--- src/rtl/tx_arb_10ge_if.sv ---
// One 32-bit AXI-Stream channel of the tester TX path (data, keep, last, CRC-append and error sidebands).
interface tx_arb_10ge_if;
  logic        tvalid;
  logic        tready;
  logic [31:0] tdata;
  logic        tlast;
  logic [3:0]  tkeep;
  logic        tcrc;
  logic        terr;

  modport master (output tvalid, tdata, tlast, tkeep, tcrc, terr, input  tready);
  modport slave  (input  tvalid, tdata, tlast, tkeep, tcrc, terr, output tready);
endinterface

--- src/rtl/tx_arb_10ge.sv ---
// Frame-granular round-robin arbiter s0/s1 -> 10GE MAC TX; 1-cycle grant, then zero-latency pass-through with tready mirrored.
// Length watchdog truncates frames at MAX_BEATS (tlast+terr forced) and drains the source; TX_ARB_STATS_EN adds frame/trunc counters.
module tx_arb_10ge #(
  parameter int MAX_BEATS = 384
) (
  input  logic clk,
  input  logic rst,
  input  logic arb_en,
  tx_arb_10ge_if.slave  s0_axis,
  tx_arb_10ge_if.slave  s1_axis,
  tx_arb_10ge_if.master m_axis,
  output logic busy,
  output logic gnt_id,
  output logic trunc_pulse
`ifdef TX_ARB_STATS_EN
  ,
  input  logic        stats_clr,
  output logic [31:0] frm_cnt0,
  output logic [31:0] frm_cnt1,
  output logic [15:0] trunc_cnt
`endif
);
  localparam int CNT_W = $clog2(MAX_BEATS + 1);
  localparam logic [CNT_W-1:0] LIMIT = CNT_W'(MAX_BEATS - 1);

  typedef enum logic [2:0] {IDLE, PASS0, PASS1, DRAIN0, DRAIN1} state_t;

  state_t           state_q, state_d;
  logic [CNT_W-1:0] beat_cnt_q, beat_cnt_d;
  logic             last_gnt_q, last_gnt_d;
  logic             gnt_id_q, gnt_id_d;
  logic             trunc_q, trunc_d;
  logic             frm_done, pick;

  logic        src_sel, src_vld, src_last, src_err, src_crc, src_rdy;
  logic [31:0] src_dat;
  logic [3:0]  src_keep;
  logic        pass, drain, at_limit, trunc_beat, acc;

  // Both PASS and DRAIN of source 1 select the s1 stream.
  assign src_sel  = (state_q == PASS1) || (state_q == DRAIN1);
  assign src_vld  = src_sel ? s1_axis.tvalid : s0_axis.tvalid;
  assign src_dat  = src_sel ? s1_axis.tdata  : s0_axis.tdata;
  assign src_last = src_sel ? s1_axis.tlast  : s0_axis.tlast;
  assign src_keep = src_sel ? s1_axis.tkeep  : s0_axis.tkeep;
  assign src_crc  = src_sel ? s1_axis.tcrc   : s0_axis.tcrc;
  assign src_err  = src_sel ? s1_axis.terr   : s0_axis.terr;

  assign pass       = (state_q == PASS0) || (state_q == PASS1);
  assign drain      = (state_q == DRAIN0) || (state_q == DRAIN1);
  assign at_limit   = (beat_cnt_q == LIMIT);
  assign trunc_beat = pass && at_limit && !src_last;
  assign src_rdy    = pass ? m_axis.tready : drain;
  assign acc        = src_vld && src_rdy;

  assign m_axis.tvalid = pass && src_vld;
  assign m_axis.tdata  = pass ? src_dat  : '0;
  assign m_axis.tkeep  = pass ? src_keep : '0;
  assign m_axis.tcrc   = pass && src_crc;
  assign m_axis.tlast  = pass && (src_last || trunc_beat);
  assign m_axis.terr   = pass && (src_err || trunc_beat);
  assign s0_axis.tready = !src_sel && src_rdy;
  assign s1_axis.tready = src_sel && src_rdy;

  assign busy        = (state_q != IDLE);
  assign gnt_id      = gnt_id_q;
  assign trunc_pulse = trunc_q;

  always_comb begin
    state_d    = state_q;
    beat_cnt_d = beat_cnt_q;
    last_gnt_d = last_gnt_q;
    gnt_id_d   = gnt_id_q;
    trunc_d    = 1'b0;
    frm_done   = 1'b0;
    pick       = 1'b0;
    case (state_q)
      IDLE: begin
        if (arb_en && (s0_axis.tvalid || s1_axis.tvalid)) begin
          pick       = (s0_axis.tvalid && s1_axis.tvalid) ? !last_gnt_q : s1_axis.tvalid;
          state_d    = pick ? PASS1 : PASS0;
          last_gnt_d = pick;
          gnt_id_d   = pick;
        end
      end
      PASS0, PASS1: begin
        if (acc) begin
          // A tlast landing on the limit beat is a normal end, so tlast is tested first.
          if (src_last) begin
            state_d    = IDLE;
            beat_cnt_d = '0;
            frm_done   = 1'b1;
          end else if (at_limit) begin
            state_d    = src_sel ? DRAIN1 : DRAIN0;
            beat_cnt_d = '0;
            trunc_d    = 1'b1;
          end else begin
            beat_cnt_d = beat_cnt_q + CNT_W'(1);
          end
        end
      end
      DRAIN0, DRAIN1: begin
        if (acc && src_last) state_d = IDLE;
      end
      default: state_d = IDLE;
    endcase
  end

  always_ff @(posedge clk or posedge rst) begin
    if (rst) begin
      state_q    <= IDLE;
      beat_cnt_q <= '0;
      last_gnt_q <= 1'b1;
      gnt_id_q   <= 1'b0;
      trunc_q    <= 1'b0;
    end else begin
      state_q    <= state_d;
      beat_cnt_q <= beat_cnt_d;
      last_gnt_q <= last_gnt_d;
      gnt_id_q   <= gnt_id_d;
      trunc_q    <= trunc_d;
    end
  end

`ifdef TX_ARB_STATS_EN
  logic [31:0] frm_cnt0_q, frm_cnt0_d, frm_cnt1_q, frm_cnt1_d;
  logic [15:0] trunc_cnt_q, trunc_cnt_d;

  always_comb begin
    frm_cnt0_d  = frm_cnt0_q;
    frm_cnt1_d  = frm_cnt1_q;
    trunc_cnt_d = trunc_cnt_q;
    if (stats_clr) begin
      frm_cnt0_d  = '0;
      frm_cnt1_d  = '0;
      trunc_cnt_d = '0;
    end else begin
      if (frm_done && !src_sel) frm_cnt0_d = frm_cnt0_q + 32'd1;
      if (frm_done && src_sel)  frm_cnt1_d = frm_cnt1_q + 32'd1;
      if (trunc_d)              trunc_cnt_d = trunc_cnt_q + 16'd1;
    end
  end

  always_ff @(posedge clk or posedge rst) begin
    if (rst) begin
      frm_cnt0_q  <= '0;
      frm_cnt1_q  <= '0;
      trunc_cnt_q <= '0;
    end else begin
      frm_cnt0_q  <= frm_cnt0_d;
      frm_cnt1_q  <= frm_cnt1_d;
      trunc_cnt_q <= trunc_cnt_d;
    end
  end

  assign frm_cnt0  = frm_cnt0_q;
  assign frm_cnt1  = frm_cnt1_q;
  assign trunc_cnt = trunc_cnt_q;
`endif
endmodule

--- src/flat_wrapper.sv ---
// flat-port wrapper written by rule: the top's interface ports become plain ports
module tx_arb_10ge_flat 
#(
  parameter int MAX_BEATS = 384
)
  (clk, rst, arb_en, busy, gnt_id, trunc_pulse, s0_axis_tvalid, s0_axis_tdata, s0_axis_tlast, s0_axis_tkeep, s0_axis_tcrc, s0_axis_terr, s0_axis_tready, s1_axis_tvalid, s1_axis_tdata, s1_axis_tlast, s1_axis_tkeep, s1_axis_tcrc, s1_axis_terr, s1_axis_tready, m_axis_tvalid, m_axis_tdata, m_axis_tlast, m_axis_tkeep, m_axis_tcrc, m_axis_terr, m_axis_tready);
  tx_arb_10ge_if s0_axis_i ();
  tx_arb_10ge_if s1_axis_i ();
  tx_arb_10ge_if m_axis_i ();
  input  logic clk;
  input  logic rst;
  input  logic arb_en;
  output logic busy;
  output logic gnt_id;
  output logic trunc_pulse;
  input wire logic [$bits(s0_axis_i.tvalid)-1:0] s0_axis_tvalid;
  input wire logic [$bits(s0_axis_i.tdata)-1:0] s0_axis_tdata;
  input wire logic [$bits(s0_axis_i.tlast)-1:0] s0_axis_tlast;
  input wire logic [$bits(s0_axis_i.tkeep)-1:0] s0_axis_tkeep;
  input wire logic [$bits(s0_axis_i.tcrc)-1:0] s0_axis_tcrc;
  input wire logic [$bits(s0_axis_i.terr)-1:0] s0_axis_terr;
  output wire logic [$bits(s0_axis_i.tready)-1:0] s0_axis_tready;
  input wire logic [$bits(s1_axis_i.tvalid)-1:0] s1_axis_tvalid;
  input wire logic [$bits(s1_axis_i.tdata)-1:0] s1_axis_tdata;
  input wire logic [$bits(s1_axis_i.tlast)-1:0] s1_axis_tlast;
  input wire logic [$bits(s1_axis_i.tkeep)-1:0] s1_axis_tkeep;
  input wire logic [$bits(s1_axis_i.tcrc)-1:0] s1_axis_tcrc;
  input wire logic [$bits(s1_axis_i.terr)-1:0] s1_axis_terr;
  output wire logic [$bits(s1_axis_i.tready)-1:0] s1_axis_tready;
  output wire logic [$bits(m_axis_i.tvalid)-1:0] m_axis_tvalid;
  output wire logic [$bits(m_axis_i.tdata)-1:0] m_axis_tdata;
  output wire logic [$bits(m_axis_i.tlast)-1:0] m_axis_tlast;
  output wire logic [$bits(m_axis_i.tkeep)-1:0] m_axis_tkeep;
  output wire logic [$bits(m_axis_i.tcrc)-1:0] m_axis_tcrc;
  output wire logic [$bits(m_axis_i.terr)-1:0] m_axis_terr;
  input wire logic [$bits(m_axis_i.tready)-1:0] m_axis_tready;
  assign s0_axis_i.tvalid = s0_axis_tvalid;
  assign s0_axis_i.tdata = s0_axis_tdata;
  assign s0_axis_i.tlast = s0_axis_tlast;
  assign s0_axis_i.tkeep = s0_axis_tkeep;
  assign s0_axis_i.tcrc = s0_axis_tcrc;
  assign s0_axis_i.terr = s0_axis_terr;
  assign s0_axis_tready = s0_axis_i.tready;
  assign s1_axis_i.tvalid = s1_axis_tvalid;
  assign s1_axis_i.tdata = s1_axis_tdata;
  assign s1_axis_i.tlast = s1_axis_tlast;
  assign s1_axis_i.tkeep = s1_axis_tkeep;
  assign s1_axis_i.tcrc = s1_axis_tcrc;
  assign s1_axis_i.terr = s1_axis_terr;
  assign s1_axis_tready = s1_axis_i.tready;
  assign m_axis_tvalid = m_axis_i.tvalid;
  assign m_axis_tdata = m_axis_i.tdata;
  assign m_axis_tlast = m_axis_i.tlast;
  assign m_axis_tkeep = m_axis_i.tkeep;
  assign m_axis_tcrc = m_axis_i.tcrc;
  assign m_axis_terr = m_axis_i.terr;
  assign m_axis_i.tready = m_axis_tready;
  tx_arb_10ge #(.MAX_BEATS(MAX_BEATS)) u_core (.clk(clk), .rst(rst), .arb_en(arb_en), .s0_axis(s0_axis_i), .s1_axis(s1_axis_i), .m_axis(m_axis_i), .busy(busy), .gnt_id(gnt_id), .trunc_pulse(trunc_pulse));
endmodule
--- config.mk ---
export PLATFORM = ihp-sg13g2
export DESIGN_NAME = tx_arb_10ge_flat
export DESIGN_NICKNAME = d
export VERILOG_FILES = /design/src/rtl/tx_arb_10ge_if.sv /design/src/rtl/tx_arb_10ge.sv /design/src/flat_wrapper.sv
export SDC_FILE = /design/constraint.sdc
export NUM_CORES = 1
export LEC_CHECK = 0
export BUFFER_PORTS_ARGS = -buffer_cell sg13g2_buf_2
export CAP_MARGIN = 20
export CORE_UTILIZATION = 39
export CTS_BUF_LIST = sg13g2_buf_8
export CTS_CLUSTER_DIAMETER = 120
export DETAILED_ROUTE_END_ITERATION = 10
export PLACE_DENSITY = 0.84
export SYNTH_ARGS = -nofsm -noshare
export SYNTH_HDL_FRONTEND = slang
export SYNTH_SLANG_ARGS = --single-unit
--- constraint.sdc ---
create_clock -name clk -period 1.23 [get_ports clk]
set_input_delay 0.246 -clock clk [delete_from_list [all_inputs] [get_ports clk]]
set_output_delay 0.246 -clock clk [all_outputs]
set_load 0.005 [all_outputs]
[Word level (Yosys, flattened, before mapping)]
Cells that the tools add are included.
Word-level totals
  register bits after elaboration: 15
  bits in latches: 0
  memory bits (writable): 0
  ROM bits: 0
  bits of input ports: 84
  logic and storage cells: 67
  memories: 0
Operators by class
  $add $sub $neg: 1
  $mul: 0
  divide/modulo/power cells: 0
  order comparisons: 0
  eq/ne operators: 9
  shift-type cells: 0
  mux-type cells: 24
  bitwise gates (word level): 0
  reduce and logical (&&, ||, !) cells: 28
Operators with widths (number)
  $mux W32: 2
  $mux W3: 6
  $mux W9: 2
  $logic_and A1 B1 Y1: 12
  $mux W1: 10
  $add A9 B1 Y9 const B: 1
  $eq A9 B9 Y1 const B: 1
  $pmux W3 S3: 1
  $mux W4: 2
  $eq A3 B2 Y1 const B: 2
  $logic_or A1 B1 Y1: 6
  $ne A2 B1 Y1 const B: 3
  $reduce_and A2 Y1: 2
  $reduce_and A4 Y1: 1
  $reduce_or A2 Y1: 2
  $eq A3 B1 Y1 const B: 1
  $eq A3 B3 Y1 const B: 1
  $logic_not A1 Y1: 3
  $logic_not A3 Y1: 1
  $ne A3 B1 Y1 const B: 1
  $reduce_bool A3 Y1: 1
  $mux W2: 1

[Depth between registers and ports, before layout]
Gate-level depths: netlist (run 1).
  depth after elaboration: 7
  depth in mapped cells: 8

[Least setup slack after synthesis (run 1)]
OpenSTA, ideal clock, no wires.
  path kind: reg-to-output
  start: register u_core.state_q[1]
  end: output m_axis_tdata[10]
  arrival time: 0.979 ns
  required time: 0.984 ns
  setup slack: 0.005 ns
  cell stages (with the launch flop): 8
  buffers on the path: 3
  cell sequence: dfrbpq_1 -> buf_16 -> nor2b_2 -> and2_1 -> buf_1 -> buf_1 -> a22oi_1 -> inv_1
On the way
  cells in the longest elaborated chain, start to end: 4
Ends and longest elaborated chain
  from (decl): RTL line tx_arb_10ge.sv:28  | state_t state_q, state_d;
  from (signal assigned): RTL line tx_arb_10ge.sv:117  | state_q <= state_d;
  $eq A3 B2 Y1 or $eq A3 B3 Y1 (tied branches): RTL line tx_arb_10ge.sv:41, tx_arb_10ge.sv:49
  $logic_or A1 B1 Y1: RTL line tx_arb_10ge.sv:41  | assign src_sel = (state_q == PASS1) || (state_q == DRAIN1);
  $mux W32: RTL line tx_arb_10ge.sv:43  | assign src_dat = src_sel ? s1_axis.tdata : s0_axis.tdata;
  $mux W32 *: RTL line tx_arb_10ge.sv:57  | assign m_axis.tdata = pass ? src_dat : '0;
  to (decl): RTL line flat_wrapper.sv:31  | output wire logic [$bits(m_axis_i.tdata)-1:0] m_axis_tdata;
Mark *: on every way between the ends. The rest lies on a longest branch, timed or not.

[Final worst setup path (run 1)]
  start: register u_core.state_q[1]
  end: output m_axis_tcrc
On the way
  cells in the longest elaborated chain, start to end: 4
Ends and longest elaborated chain
  $eq A3 B2 Y1 or $eq A3 B3 Y1 (tied branches): RTL line tx_arb_10ge.sv:41, tx_arb_10ge.sv:49
  $logic_or A1 B1 Y1: RTL line tx_arb_10ge.sv:41
  $mux W1: RTL line tx_arb_10ge.sv:46  | assign src_crc = src_sel ? s1_axis.tcrc : s0_axis.tcrc;
  $logic_and A1 B1 Y1 *: RTL line tx_arb_10ge.sv:59  | assign m_axis.tcrc = pass && src_crc;
  to (decl): RTL line flat_wrapper.sv:34  | output wire logic [$bits(m_axis_i.tcrc)-1:0] m_axis_tcrc;
Marks and branches as above.

==> impl_results.md, run 1 <==
- Setup crit end kind: output port
- DRT Pass-1 Iters: 4
- First-pass GRT wire length: 13650 um
- Gr ovfl total: 0
- Max-fanout violation count: 0
- I/O Buffers: 128
- Startpoint class of the critical path: register
- Largest net degree at the start of global routing: 9
- Largest delay share family, worst path: simple AND/OR/NAND/NOR gates
- Final setup vio count: 1
- Core Region: 6401 um^2
- DRT iter0 DRCs: around 110
- CTS Buffer Depth: 2
- Number of diodes: 0
- Hold_buf cts: 0
- Failing checks: setup timing
- DR vias: around 2.1k
- Final worst path period need: 1242 ps
- F_max: 805.3 MHz
- Final Hold Fails: 0
- Final Skew: roughly 3.7 ps
- Detailed Route WL: ~9400 um
- H-tree depth: 2
- Max-cap viol count: 0
- Die width: 116.1 um
- Worst VDD drop: 8.414 mV
- Metal4 wire length: 501 um
- Metal3 WL: 3446 um
- Die Area: 13490 um^2
- # rows: 21
- Slew @ Worst Pin: 235.8 ps
- Final setup TNS: -11.73 ps
- Register area share after synthesis: 0.2864
- Total placed cells including tap cells: 353
- PwrDens: 840.1 nW/um^2
- CTS clk-pin slew, worst paths: 30 ps
- RSZ-0062 raised after global routing: yes
- Hold_ws: 302.4 ps
- Fraction of layout cells with a size suffix above 1: 0.4622
- Slew HR: 0.9059
- Fin util: 0.6485
- Placed wire-length estimate: 7784 um
- Crit-path max cell delay: 200 ps
- Leak Pwr: 169.8 nW
- Clock Sinks: 15
- Drt drc: 0
- Count of final max-slew check failures: 0
- Status: finished with violations
- CP required: 980 ps
- Syn Std Cell Area: 2567 um^2
- Avg Cell Area, Syn: 12.28 um^2
- Yosys Warn Count: 1
- Setup Crit Path Kind: register to output port
- Fillers: 357
- Vias in the first global route: 1953
- Power Total: roughly 3.5 mW
- Tap Count: 0
- Cells after Synth: 209
- Worst Path Buf+Inv: 3
- Synthesized flop and latch total: 15
- Layout Cells excl Fill: between 300 and 400
- Initial core utilization: 0.4011
- Worst Hold Class: register to register
- Final #Nets: 455
- Synth cell types: 29
- Antenna violations before repair: 0
- All-Layer GR Usage: 0.09057
- CTS tree: built
- Worst-skew pair later-pin latency: 140 ps
- CP Cell Sequence: nor2b_2, and2_2, buf_8, a22oi_1, inv_1, buf_2
- Total CTS buffers: 5
- Area grow syn2layout: 61.70%
- Die height: 116.1 um
- Root Driver: buf_8
- Routability-driven placement congestion ratio: a little over 0.6
- Final WS setup: -11.73 ps
- Io pins: 129
- Area occupied by multi-input gates: 1430 um^2
- Antenna-violating nets left: 0
- Crit-path max FO: 8
- Vias per std cell: between 5 and 6
- Wire length on Metal2: between 5000 and 6000 um
- Drt wl/cell: 25.48 um
- Crit-path slowest cell: dfrbpq_2
- Worst Path Arrival: 1000 ps
- Fin crit share: 1.010
- Syn Nets: 293
- Register Area: 749.3 um^2
## worst min-delay path, delay by kind of cell, from the launching register on
kind            cells  cell delay, ps
compound gates      1              50
buf+inv             1              40
flops               1             180
## placed cells by master (no fill, tap or decap), drive strengths merged, types with 8 or more instances in the layout
| cell | n |
|---|---|
| a21o | 12 |
| o21ai | 10 |
| dfrbpq | 15 |
| nand3 | 8 |
| nor3 | 8 |
| nor2 | 8 |
| a22oi | 41 |
| inv | 48 |
| nand2b | 8 |
| buf | 173 |
| nand2 | 10 |
## power breakdown
group          switching (mW)  internal, mW
clock network           0.145         0.301
registers              0.0661         0.828
logic                    1.04          1.10
total                    1.25          2.23
## layout make-up
class / count / area share
sequential: 15 / 0.1805
multi-input combinational: 134 / 0.3444
clock inverter: 1 / 0.001311
timing repair buffer: 168 / 0.3833
clock buffer: 5 / 0.02841
inverter: 47 / 0.06206
## metrics by stage
stage,cell area (um^2),setup slack [ps]
6_report,4151,-11.73
5_1_grt,4151,-88.65
4_1_cts,4046,-5.094
3_5_place_dp,3778,-39.37
3_3_place_gp,3778,27.60
2_1_floorplan,2567,5.023
## synth_stat cells
cell type | count | area share
nor2b_2 | 1 | 0.0049
xor2_1 | 2 | 0.011
mux2_2 | 2 | 0.016
nand3b_1 | 1 | 0.0049
mux2_1 | 1 | 0.0071
and4_1 | 1 | 0.0057
and2_1 | 3 | 0.011
nand2b_1 | 7 | 0.025
buf_16 | 2 | 0.035
nand3_1 | 8 | 0.028
nand2_1 | 10 | 0.028
nor2_1 | 8 | 0.023
a221oi_1 | 1 | 0.0057
and3_1 | 2 | 0.0099
a21oi_1 | 6 | 0.021
a22oi_1 | 41 | 0.17
or4_1 | 1 | 0.0057
nor3_1 | 8 | 0.028
nor2b_1 | 3 | 0.011
buf_4 | 2 | 0.011
nand4_1 | 2 | 0.0085
a21oi_2 | 1 | 0.0057
nand2b_2 | 1 | 0.0057
o21ai_1 | 10 | 0.035
buf_1 | 9 | 0.025
a21o_1 | 12 | 0.059
nor4_1 | 2 | 0.0085
dfrbpq_1 | 15 | 0.29
inv_1 | 47 | 0.10
## what timing repair did
action                                  4_1_cts  5_1_grt
pin swaps                                     7       16
resized for setup                            26       13
endpoints found under the setup margin       38       45
setup buffers                                 5        7
## routing by layer
metal	vias up	GRT usage	share of wire
Metal3	82	0.1209	0.37
Metal5	-	0	0
Metal4	0	0	0.053
Metal2	941	0.2606	0.58
Metal1	1060	-	-
## final timing paths
check                                              start                          endpoint  slack (ps)  cells past startpoint
max reg2reg                u_core.state_q[1]$_DFFE_PP0P_  u_core.beat_cnt_q[7]$_DFFE_PP0P_          60                      7
min in group asynchronous                            rst     u_core.state_q[1]$_DFFE_PP0P_         510                      2
max in group asynchronous                            rst  u_core.beat_cnt_q[8]$_DFFE_PP0P_         540                      3
max                        u_core.state_q[1]$_DFFE_PP0P_                       m_axis_tcrc         -10                      6
min reg2reg                    u_core.gnt_id$_DFFE_PP0P_         u_core.gnt_id$_DFFE_PP0P_         300                      2
min                            u_core.gnt_id$_DFFE_PP0P_         u_core.gnt_id$_DFFE_PP0P_         300                      2
## flip-flops by register name, indices dropped and copies added (netlist names)
signal / flops
u_core.beat_cnt_q: 9
u_core.state_q: 3
u_core.gnt_id: 1
u_core.last_gnt_q: 1
u_core.trunc_pulse: 1
## kinds of logic (layout without fill, tap and decap cells)
group | count (synthesis) | in the layout | share of synthesized area
buffers and inverters | 60 | 221 | 0.1718
DFF | 15 | 15 | 0.2864
AOI/OAI and AO/OA | 71 | 71 | 0.3006
xor gates and xnor gates | 2 | 2 | 0.01131
and+or+nand+nor | 58 | 58 | 0.2072
muxes | 3 | 3 | 0.02263
No activity file was read; power rests on OpenSTA's default activity.
==> run 2, diff against run 1 <==
--- a/config.mk
+++ b/config.mk
@@ -7,11 +7,11 @@
 export LEC_CHECK = 0
 export BUFFER_PORTS_ARGS = -buffer_cell sg13g2_buf_2
 export CAP_MARGIN = 20
-export CORE_UTILIZATION = 39
+export CORE_UTILIZATION = 43
 export CTS_BUF_LIST = sg13g2_buf_8
 export CTS_CLUSTER_DIAMETER = 120
 export DETAILED_ROUTE_END_ITERATION = 10
-export PLACE_DENSITY = 0.84
+export PLACE_DENSITY = 0.87
 export SYNTH_ARGS = -nofsm -noshare
 export SYNTH_HDL_FRONTEND = slang
 export SYNTH_SLANG_ARGS = --single-unit
==> constraint.sdc (replaced) <==
create_clock -name clk -period 1.2 [get_ports clk]
set_input_delay 0.24 -clock clk [delete_from_list [all_inputs] [get_ports clk]]
set_output_delay 0.24 -clock clk [all_outputs]
set_load 0.005 [all_outputs]
==> run 2 against run 1 <==
Effect of this change: the flow still finishes with violations (setup timing); final cell count grew 1.9%; wire length increased by 3.5%; non-clock buffer count grew 7; sequential power up 1%; combinational power is 12% higher.
==> impl_results.md, run 2 (synthesized netlist as in run 1, its figures left out) <==
- Power Total: 3.754 mW (was 3.487 mW)
- Gr ovfl total: 0 (unchanged)
- Worst Hold Class: register to register (unchanged)
- Top reg by flops: u_core.beat_cnt_q (unchanged)
- DR vias: 2155 (was 2083)
- Number of diodes: 0 (unchanged)
- Flop pwr share: 0.241 (was 0.256)
- Count of final max-slew check failures: 0 (unchanged)
- Final worst path period need: 1221 ps
- Clock share of power: 0.121 (was 0.128)
- Max reg flops: 9 (unchanged)
- PwrDens: 873.8 nW/um^2 (was 840.1 nW/um^2)
- Final Hold Fails: 0 (unchanged)
- Final #Nets: 462 (was 455)
- Final Skew: 1.672 ps (was 3.695 ps)
- Tap Count: 0 (unchanged)
- Total CTS buffers: 5 (unchanged)
- Max-fanout violation count: 0 (unchanged)
- Post-Place Worst Slack: -15.92 ps (was -39.37 ps)
- CP required: 960 ps (was 980 ps)
- Detailed Route WL: 9753 um (was 9427 um)
- Setup Crit Path Kind: register to output port (unchanged)
- # rows: 20 (was 21)
- Die Area: 12600 um^2 (was 13490 um^2)
- Slew @ Worst Pin: 233.5 ps (was 235.8 ps)
- Most frequent cells in the layout: buf_2 (138), inv_1 (46), a22oi_1 (41) (was buf_2 (135), inv_1 (47), a22oi_1 (41))
- DRT Pass-1 Iters: 4 (unchanged)
- Core Region: 5806 um^2 (was 6401 um^2)
- Vias per std cell: 5.716 (was 5.630)
- Slew HR: 0.9069 (was 0.9059)
- H-tree depth: 2 (unchanged)
- Leak Pwr: 128.0 nW (was 169.8 nW)
- Setup crit end kind: output port (unchanged)
- Sw Ratio: 0.3608 (was 0.3597)
- CTS clk-pin slew, worst paths: 20 ps (was 30 ps)
- Fraction of layout cells with a size suffix above 1: 0.4775 (was 0.4622)
- Clock Sinks: 15 (unchanged)
- Die width: 112.3 um (was 116.1 um)
- Status: finished with violations (unchanged)
- Final setup vio count: 11 (was 1)
- Routability-driven placement congestion ratio: 0.5140 (was 0.6035)
- Psw: 1.355 mW (was 1.254 mW)
- Final WS setup: -20.67 ps (was -11.73 ps)
- Part of the power in combinational logic: 0.638 (was 0.616)
- Io pins: 129 (unchanged)
- Vias in the first global route: 1897 (was 1953)
- Regs by FF count: u_core.beat_cnt_q x9, u_core.state_q x3 (unchanged)
- First-pass GRT wire length: 13620 um (was 13650 um)
- Initial core utilization: 0.4422 (was 0.4011)
- Worst Path Arrival: 980 ps (was 1000 ps)
- Commonest non-fill, non-tap cell in the layout: buf_2 (unchanged)
- F_max: slightly above 800 MHz
- All-Layer GR Usage: 0.09895 (was 0.09057)
- Placed wire-length estimate: 7910 um (was 7784 um)
- Fillers: 285 (was 357)
- CTS Buffer Depth: 2 (unchanged)
- Drt wl/cell: 25.87 um (was 25.48 um)
- Largest net degree at the start of global routing: 9 (unchanged)
- I/O Buffers: 128 (unchanged)
- Worst-skew pair later-pin latency: 140 ps (about the same)
- CTS tree: built (unchanged)
- P_int: 2.400 mW (was 2.233 mW)
- RSZ-0062 raised after global routing: yes (unchanged)
- Fin crit share: 1.017
- Crit-path max FO: 8 (unchanged)
- Die height: 112.3 um (was 116.1 um)
- Worst VDD drop: 10.08 mV (was 8.414 mV)
- DRT iter0 DRCs: 102 (was 108)
- Startpoint class of the critical path: register (unchanged)
- Area grow syn2layout: 67.35% (was 61.70%)
- Antenna-violating nets left: 0 (unchanged)
- Area occupied by multi-input gates: 1464 um^2 (was 1430 um^2)
- Max-cap viol count: 0 (unchanged)
- Antenna violations before repair: 0 (unchanged)
- Drt drc: 0 (unchanged)
- Root Driver: buf_8 (unchanged)
- Failing checks: setup timing (unchanged)
- Register Area: 743.9 um^2 (was 749.3 um^2)
-- run 2: worst paths after layout --
check	from	to	slack (ps)	cells after the start
worst max register to register	u_core.state_q[1]$_DFFE_PP0P_	u_core.beat_cnt_q[8]$_DFFE_PP0P_	-10	7
max in group asynchronous	rst	u_core.beat_cnt_q[7]$_DFFE_PP0P_	520	3
min in group asynchronous	rst	u_core.state_q[1]$_DFFE_PP0P_	500	2
worst min-delay path	u_core.gnt_id$_DFFE_PP0P_	u_core.gnt_id$_DFFE_PP0P_	280	2
worst min register to register	u_core.gnt_id$_DFFE_PP0P_	u_core.gnt_id$_DFFE_PP0P_	280	2
worst max-delay path	u_core.state_q[1]$_DFFE_PP0P_	m_axis_tdata[18]	-20	7
-- run 2: power by group through the flow --
| stage | clock, mW | sequential (mW) | combinational [mW] |
|---|---|---|---|
| floorplan | 0 | 0.894 | 1.11 |
| global placement | 0 | 0.895 | 1.99 |
| detailed placement | 0 | 0.899 | 2.05 |
| CTS | 0.459 | 0.898 | 2.14 |
| global route | 0.486 | 0.916 | 2.60 |
| finish | 0.453 | 0.905 | 2.40 |
-- run 2: routing by layer --
| metal | share of wire | wire length [um] | GRT usage | up-vias |
|---|---|---|---|---|
| Metal1 | - | - | - | 1069 |
| Metal4 | 0.068 | 660 | 0 | 0 |
| Metal5 | 0 | 0 | 0 | - |
| Metal2 | 0.57 | 5531 | 0.2882 | 975 |
| Metal3 | 0.37 | 3562 | 0.1286 | 111 |
-- run 2: final cells by class --
class	instances	area share
Multi-Input combinational cell	134	0.3408
Clock buffer	5	0.02745
Clock inverter	1	0.001267
Timing Repair Buffer	175	0.3970
Inverter	47	0.06039
Sequential cell	15	0.1731
-- run 2: through the flow --
stage / hold slack (ps) / setup TNS, ps / util / cell area, um^2 / instances
floorplan: 273.5 / -569.3 / - / 2567 / 209
global placement: 278.8 / 0 / 0.6616 / 3841 / 358
detailed placement: 282.2 / -26.74 / 0.6616 / 3841 / 358
CTS: 290.0 / -125.2 / 0.6966 / 4044 / 368
global route: 303.9 / -2631 / 0.7400 / 4297 / 377
finish: 284.2 / -92.92 / 0.7400 / 4297 / 377
-- run 2: worst max-delay path, cell delays in order (launching register included) --
cell and delay, ps:
dfrbpq_2 210, nor2b_2 130, and2_2 130, buf_8 90, buf_8 80, a22oi_1 80
inv_1 40, buf_2 70
-- run 2: what timing repair did --
item	4_1_cts	5_1_grt
setup endpoints to repair	40	52
endpoints found under the hold margin	0	0
gates resized for setup	15	31
pin swaps	2	26
setup buffers	4	9
hold buffers	0	0
cloned	0	0
